[config.mk]
export PLATFORM = asap7
export DESIGN_NAME = mem_responder_flat
export DESIGN_NICKNAME = d
export VERILOG_FILES = /design/src/rtl/mem_responder_if.sv /design/src/rtl/mem_responder.sv /design/src/flat_wrapper.sv
export SDC_FILE = /design/constraint.sdc
export NUM_CORES = 2
export LEC_CHECK = 0
export BUFFER_PORTS_ARGS = -buffer_cell BUFx2_ASAP7_75t_R
export CAP_MARGIN = 15
export CORE_MARGIN = 3
export CORE_UTILIZATION = 45
export CORNER = BC
export DETAILED_ROUTE_END_ITERATION = 12
export GPL_ROUTABILITY_DRIVEN = 0
export GPL_TIMING_DRIVEN = 0
export PLACE_DENSITY = 0.64
export SYNTH_ARGS = -nofsm -noshare
export SYNTH_HDL_FRONTEND = slang
export SYNTH_SLANG_ARGS = --single-unit
[constraint.sdc]
# times in ps, capacitances in fF
create_clock -name clk -period 4910 [get_ports clk]
set_input_delay 736.5 -clock clk [delete_from_list [all_inputs] [get_ports clk]]
set_output_delay 736.5 -clock clk [all_outputs]
set_load 5 [all_outputs]
[src/rtl/mem_responder_if.sv]
// Memory-side bus between the cache and the memory responder.
// Master drives requests; slave returns registered responses and status.
interface mem_responder_if #(
  parameter int ADDR_WIDTH = 6,
  parameter int DATA_WIDTH = 32
) ();

  logic [1:0]            req_op;
  logic [ADDR_WIDTH-1:0] req_addr;
  logic [DATA_WIDTH-1:0] req_data;
  logic                  rsp_vld;
  logic [DATA_WIDTH-1:0] rsp_data;
  logic                  busy;
  logic                  err_drop;
  logic [7:0]            drop_cnt;

  modport master (
    output req_op, req_addr, req_data,
    input  rsp_vld, rsp_data, busy, err_drop, drop_cnt
  );

  modport slave (
    input  req_op, req_addr, req_data,
    output rsp_vld, rsp_data, busy, err_drop, drop_cnt
  );

endinterface

[src/rtl/mem_responder.sv]
// Word-addressed memory responder: immediate writes, fixed-latency reads.
// Optional MEM_RESPONDER_DROP_CHECK_EN adds drop flag/counter and report.
module mem_responder #(
  parameter int ADDR_WIDTH = 6,
  parameter int DATA_WIDTH = 32,
  parameter int LATENCY    = 4
) (
  input logic            clk,
  input logic            rst,
  mem_responder_if.slave bus
);

  localparam int DEPTH = 1 << ADDR_WIDTH;
  localparam logic [1:0] OP_RD = 2'd1;
  localparam logic [1:0] OP_WR = 2'd2;
  localparam logic [3:0] CNT_INIT = 4'(LATENCY - 1);

  typedef enum logic {
    IDLE,
    BUSY
  } state_t;

  state_t                state_q;
  state_t                state_d;
  logic [3:0]            cnt_q;
  logic [3:0]            cnt_d;
  logic                  acc_rd;
  logic                  acc_wr;
  logic                  done;
  logic [DATA_WIDTH-1:0] mem [DEPTH];
  logic [DATA_WIDTH-1:0] cap_q;
  logic                  vld_q;
  logic [DATA_WIDTH-1:0] rsp_q;

  // Next-state: accept in IDLE, count down latency in BUSY.
  always_comb begin
    state_d = state_q;
    cnt_d   = cnt_q;
    acc_rd  = 1'b0;
    acc_wr  = 1'b0;
    done    = 1'b0;
    unique case (state_q)
      IDLE: begin
        unique case (1'b1)
          (bus.req_op == OP_RD): begin
            acc_rd  = 1'b1;
            state_d = BUSY;
            cnt_d   = CNT_INIT;
          end
          (bus.req_op == OP_WR): acc_wr = 1'b1;
          default: ;
        endcase
      end
      BUSY: begin
        if (cnt_q == 4'd0) begin
          done    = 1'b1;
          state_d = IDLE;
        end else begin
          cnt_d = cnt_q - 4'd1;
        end
      end
      default: state_d = IDLE;
    endcase
  end

  // State and latency counter registers.
  always_ff @(posedge clk or posedge rst) begin
    if (rst) begin
      state_q <= IDLE;
      cnt_q   <= 4'd0;
    end else begin
      state_q <= state_d;
      cnt_q   <= cnt_d;
    end
  end

  // Storage array; reset clears every word.
  always_ff @(posedge clk or posedge rst) begin
    if (rst) begin
      for (int i = 0; i < DEPTH; i++) mem[i] <= '0;
    end else if (acc_wr) begin
      mem[bus.req_addr] <= bus.req_data;
    end
  end

  // Capture read data at acceptance, present it on completion.
  always_ff @(posedge clk or posedge rst) begin
    if (rst) begin
      cap_q <= '0;
      vld_q <= 1'b0;
      rsp_q <= '0;
    end else begin
      vld_q <= done;
      if (acc_rd) cap_q <= mem[bus.req_addr];
      if (done) rsp_q <= cap_q;
    end
  end

  assign bus.rsp_vld  = vld_q;
  assign bus.rsp_data = rsp_q;
  assign bus.busy     = (state_q == BUSY);

`ifdef MEM_RESPONDER_DROP_CHECK_EN
  logic       drop;
  logic       err_q;
  logic [7:0] dcnt_q;

  assign drop = (state_q == BUSY) &&
                (bus.req_op == OP_RD || bus.req_op == OP_WR);

  // Sticky drop flag and saturating drop counter.
  always_ff @(posedge clk or posedge rst) begin
    if (rst) begin
      err_q  <= 1'b0;
      dcnt_q <= 8'd0;
    end else if (drop) begin
      err_q <= 1'b1;
      if (dcnt_q != 8'hff) dcnt_q <= dcnt_q + 8'd1;
    end
  end

  // Report each dropped request in simulation.
  always @(posedge clk) begin
    if (!rst && drop)
      $error("mem_responder drop op=%0d addr=%0h t=%0t",
             bus.req_op, bus.req_addr, $time);
  end

  assign bus.err_drop = err_q;
  assign bus.drop_cnt = dcnt_q;
`else
  assign bus.err_drop = 1'b0;
  assign bus.drop_cnt = 8'd0;
`endif

endmodule

[src/flat_wrapper.sv]
// flat-port wrapper written by rule: the top's interface ports become plain ports
module mem_responder_flat 
#(
  parameter int ADDR_WIDTH = 6,
  parameter int DATA_WIDTH = 32,
  parameter int LATENCY    = 4
)
  (clk, rst, bus_req_op, bus_req_addr, bus_req_data, bus_rsp_vld, bus_rsp_data, bus_busy, bus_err_drop, bus_drop_cnt);
  mem_responder_if #(.ADDR_WIDTH(ADDR_WIDTH), .DATA_WIDTH(DATA_WIDTH)) bus_i ();
  input logic clk;
  input logic rst;
  input wire logic [$bits(bus_i.req_op)-1:0] bus_req_op;
  input wire logic [$bits(bus_i.req_addr)-1:0] bus_req_addr;
  input wire logic [$bits(bus_i.req_data)-1:0] bus_req_data;
  output wire logic [$bits(bus_i.rsp_vld)-1:0] bus_rsp_vld;
  output wire logic [$bits(bus_i.rsp_data)-1:0] bus_rsp_data;
  output wire logic [$bits(bus_i.busy)-1:0] bus_busy;
  output wire logic [$bits(bus_i.err_drop)-1:0] bus_err_drop;
  output wire logic [$bits(bus_i.drop_cnt)-1:0] bus_drop_cnt;
  assign bus_i.req_op = bus_req_op;
  assign bus_i.req_addr = bus_req_addr;
  assign bus_i.req_data = bus_req_data;
  assign bus_rsp_vld = bus_i.rsp_vld;
  assign bus_rsp_data = bus_i.rsp_data;
  assign bus_busy = bus_i.busy;
  assign bus_err_drop = bus_i.err_drop;
  assign bus_drop_cnt = bus_i.drop_cnt;
  mem_responder #(.ADDR_WIDTH(ADDR_WIDTH), .DATA_WIDTH(DATA_WIDTH), .LATENCY(LATENCY)) u_core (.clk(clk), .rst(rst), .bus(bus_i));
endmodule
-- Word level (Yosys, flattened, before mapping)
Cells that the tools add are included.
- register bits: 2118
- bits in latches: 0
- memory bits (writable): 0
- memory bits (read-only): 0
- input port bits: 42
- output and inout port bits: 43
- memories: 0
- $add $sub $neg: 1
- multiply operators: 0
- divide/modulo/power cells: 0
- order comparisons: 2
- eq/ne operators: 4
- shifts and indexed selects: 0
- multiplexer cells: 17
- bitwise logic cells: 2
- reductions and logical operators: 3
- operator list (operator ; number):
    $bwmux W2048 ; 1
    $bmux W32 S6 ; 1
    $demux W32 S6 ; 1
    $mux W32 ; 3
    $mux W4 ; 2
    $pmux W4 S2 ; 1
    $ge A7 B7 Y1 const B ; 1
    $lt A7 B1 Y1 const B ; 1
    $mux W1 ; 7
    $not A6 Y7 ; 1
    $logic_not A4 Y1 ; 1
    $sub A4 B1 Y4 const B ; 1
    $eq A2 B1 Y1 const B ; 1
    $eq A2 B2 Y1 const B ; 1
    $ne A2 B1 Y1 const B ; 1
    $ne A2 B2 Y1 const B ; 1
    $pmux W1 S2 ; 1
    $reduce_and A2 Y1 ; 1
    $logic_and A1 B1 Y1 ; 1
    $not A1 Y1 ; 1

-- Depth between registers and ports, before layout
- word-level depth: 6
- depth in mapped cells: 11
- gate-level depth less buffers: 6

-- Worst setup path before layout
OpenSTA, ideal clock, no wires.
- path type: in2reg
- start point: input bus_req_addr[3]
- end point: register u_core.mem[1241] (netlist bit)
- library setup time: 14.7 ps
- arrival: 913.9 ps
- required time: 4895.3 ps
- path slack: 3981.4 ps
- cell stages on the path: 9
- path buffers: 4
- cells stage by stage: BUFx3 -> INVx1 -> OR3x1 -> BUFx4f -> OR3x1 -> BUFx3 -> BUFx4f -> NAND2x1 -> OA21x2
- cells in the longest elaborated chain, start to end: 6
- elaborated cells between the ends (all ways): 7
- RTL lines (what ; RTL line ; text):
    start, declared ; flat_wrapper.sv:13 ; input wire logic [$bits(bus_i.req_addr)-1:0] bus_req_addr;
    $not A6 Y7 (not written as such) (*) ; mem_responder.sv:82 ; mem[bus.req_addr] <= bus.req_data;
    $ge A7 B7 Y1 (not written as such) or $lt A7 B1 Y1 (tied branches) ; mem_responder.sv:82 ;
    $logic_and A1 B1 Y1 (not written as such) ; mem_responder.sv:82 ;
    $mux W32 (not written as such) ; mem_responder.sv:82 ;
    $demux W32 S6 (*) ; mem_responder.sv:82 ;
    $bwmux W2048 (*) ; mem_responder.sv:82 ;
    end signal, assigned by index ; mem_responder.sv:82 ;
    end, declared ; mem_responder.sv:30 ; logic [DATA_WIDTH-1:0] mem [DEPTH];
Mark *: on every way between the ends. The rest lies on a longest branch, timed or not.
A chain may end at the register's enable or synchronous reset.

==> metrics.md <==
| Metric | Value |
|---|---|
| Initial DRT Pass Iterations | 6 |
| CP Max Fanout | 59 |
| Min cycle time layout | 1142 ps |
| First-pass GRT wire length | 100,000 um |
| Placed insts | 13,000 |
| Worst hold path depth | 2 |
| Final cell count without fillers | 13,200 |
| Via density | 10.3 |
| Top layer reached by signal wires | M7 |
| Die Area | 4270 sq um |
| Synth cell types | 47 |
| Top-count cell post-synth | NAND2x1 |
| Area Overhead vs Synth | 12.1% |
| Vias in the first global route | 103,000 |
| Clk Latency, worst-skew pair | 112 ps |
| M4 wire length | 20,100 um |
| Drt total wl | 80,900 um |
| Final Hold Fails | 0 |
| R2r startpoint | u_core.bus.busy |
| Total power | 0.00173 W |
| Final period util | 23.3% |
| Mapped Cells | 10,200 |
| Min-delay src | u_core.cap_q[26] |
| Critical Path Max Stage Delay | 34 ps |
| Worst Path Required | 5029 ps |
| CP Data Arrival Time | 1261 ps |
| Post-synth top cells | NAND2x1 (2,285), OA21x2 (2,165), DFFASRHQNx1 (2,118), BUFx2 (682), INVx1 (408) |
| Post-synthesis register bit count | 2,118 |
| Max Clock Freq | 876 MHz |
| R2R setup slack | 4574 ps |
| Post-CTS setup buffers | 0 |
| Reg-to-Reg End | u_core.mem[279] |
| Worst Tran Pin Value | 183 ps |
| Resize count post-CTS | 0 |
| CTS buffer count | 117 |
| CP startpoint | rst |
| DIE HEIGHT | 65.3 um |
| Static leakage | 1050 nW |
| Power per Cell Area | 975 nW/um^2 |
| ANT cells | 0 |
| RSZ-0062 raised after global routing | no |
| CP Capture Type | asynchronous set/reset pin |
| Yosys top cell by area | DFFASRHQNx1 |
| Vias after detailed routing | 136,000 |
| Total GRT Usage | 21.6% |
| CTS tree | done |
| Global route overflow | 0 |
| Mapped Area | 1580 sq um |
| Initial DRC count | 5,013 |
| Crit Path Class | input port to asynchronous set/reset pin |
| Status | complete, no violations |
| Top_reg_cell synth | DFFASRHQNx1 |
| HP Class | flip-flop to flip-flop |
| WHS Endpoint | u_core.bus.rsp_data[26] |
| Routed wire length on M3 | 33,600 um |
| Most frequent CP cell | BUFx16f |
| Final slew viol count | 0 |
| Final Net Count | 12,500 |
| Die width | 65.3 um |
| Critical Path Source Type | input port |
| Clock Tree Buf Depth | 4 |
| Final Setup Violations | 0 |
| Clock Skews | 14.9 ps |
| Root Buffer | BUFx16f |
| CTS Sinks | 2,118 |
| I/O pin cnt | 85 |
| Drt wl/cell | 6.11 um |
| Core Footprint | 3490 sq um |
| Worst IR Drop VDD | 0.000824 V |
| Largest net degree at the start of global routing | 63 |
| Worst rel slew slack | 42.9% |
| Detail Route Antenna Nets | 0 |
| Synth top area share | 50.7% |
| DRC viols | 0 |
| Layout cell share with drive strength beyond 1 | 34.8% |
| CP max-delay cell | BUFx16f |
| Post-synthesis sequential area ratio | 50.7% |
| Ys async rst share | 100% |
| Rows | 218 |
| # hold bufs at CTS | 0 |
| Main area contributors after synthesis | DFFASRHQNx1 (51%), OA21x2 (14%), NAND2x1 (13%), BUFx2 (3.1%), OAI22x1 (2.5%) |
| M2 WL | 19,100 um |
| Port Buffers | 39 |
| Initial core utilization | 45.4% |
| Mean Syn Cell Area | 0.156 sq um |
| DP Wirelength | 55,400 um |
| Htree depth | 3 |
| YS warnings | 1 |
| Max_cap viols | 0 |
| Critical-path cell list | BUFx2, INVx3, BUFx16f, BUFx16f, BUFx16f, BUFx16f, BUFx16f, BUFx16f, BUFx16f, BUFx16f, BUFx16f |
| Final core occ | 50.9% |
| Worst-path clk slew | 14 ps |
| FF-to-FF path depth | 9 |
-- cell usage in the layout (no fill, tap or decap), types with 74 or more instances in the layout --
cell type,instances
BUFx2,731
OR2x2,105
BUFx3,313
BUFx24,110
AND2x2,249
OA21x2,2165
OAI21x1,126
INVx1,407
DFFASRHQNx1,2118
OA31x2,79
NAND2x1,2285
OA211x2,159
TIEHIx1,2118
OA22x2,75
OA222x2,74
OAI22x1,277
OR3x1,183
AO221x1,187
AO21x1,260
-- flip-flops by register name, summed over array words and instances (netlist names) --
register             count
u_core.mem            2048
u_core.bus.rsp_data     32
u_core.cap_q            32
u_core.cnt_q             4
u_core.bus.busy          1
u_core.bus.rsp_vld       1
-- power breakdown --
group / internal (W) / total (W) / switching [W]
combinational: 0.000161 / 0.000364 / 0.000202
sequential: 0.000684 / 0.000748 / 0.0000642
clock: 0.000362 / 0.000619 / 0.000257
-- through the flow --
step | hold WS (ps) | TNS (ps) | setup WS, ps | cell area [sq um]
after CTS | 45.9 | 0 | 3914 | 1780
final | 43.8 | 0 | 3768 | 1780
after global placement | 46.9 | -2374640 | -1567 | 1700
after detailed placement | 47.0 | 0 | 3791 | 1710
after floorplan | 46.1 | 0 | 60.7 | 1680
after global routing | 47.3 | 0 | 3787 | 1780
-- layer usage --
metal  track usage (%)  up-vias
M1                   -    37000
M6               0.327        6
M5                11.8      462
M4                19.2     3554
M7              0.0579        -
M2                39.2    75700
M3                38.1    19500
-- final cells by class --
type | count | area, sq um
repair buffers | 80 | 16.0
clock inverters | 54 | 5.42
multi-input cells | 6566 | 676
clock buffers | 160 | 58.0
tie cells | 2127 | 93.0
fillers | 17400 | 1710
well taps | 656 | 19.1
flip-flops and latches | 2118 | 803
inverters | 414 | 18.3
plain buffers | 1071 | 87.0
-- how the worst max path moves through the flow --
stage                  endpoint  slack, ps
2_1_floorplan   u_core.bus.busy         61
3_3_place_gp    u_core.mem[707]      -1567
3_5_place_dp   u_core.cap_q[10]       3791
4_1_cts         u_core.mem[606]       3914
5_1_grt         u_core.mem[648]       3787
6_report        u_core.mem[517]       3768
-- kinds of logic (layout without fill, tap and decap cells) --
kind of cell           after synthesis  count (layout)  synth area share (%)
AO/OA/AOI/OAI                     3589            3589                  26.1
AND/OR/NAND/NOR                   2976            2976                  16.5
flip-flops                        2118            2118                  50.7
buffers and inverters             1485            1779                  6.64
other                                2            2127               0.00552
XOR/XNOR                             1               1                0.0101
-- worst max-delay path: cells and delay by family --
kind / cells / cell delay, ps
buffers and inverters: 11 / 300
(Power assumes the default switching activity.)
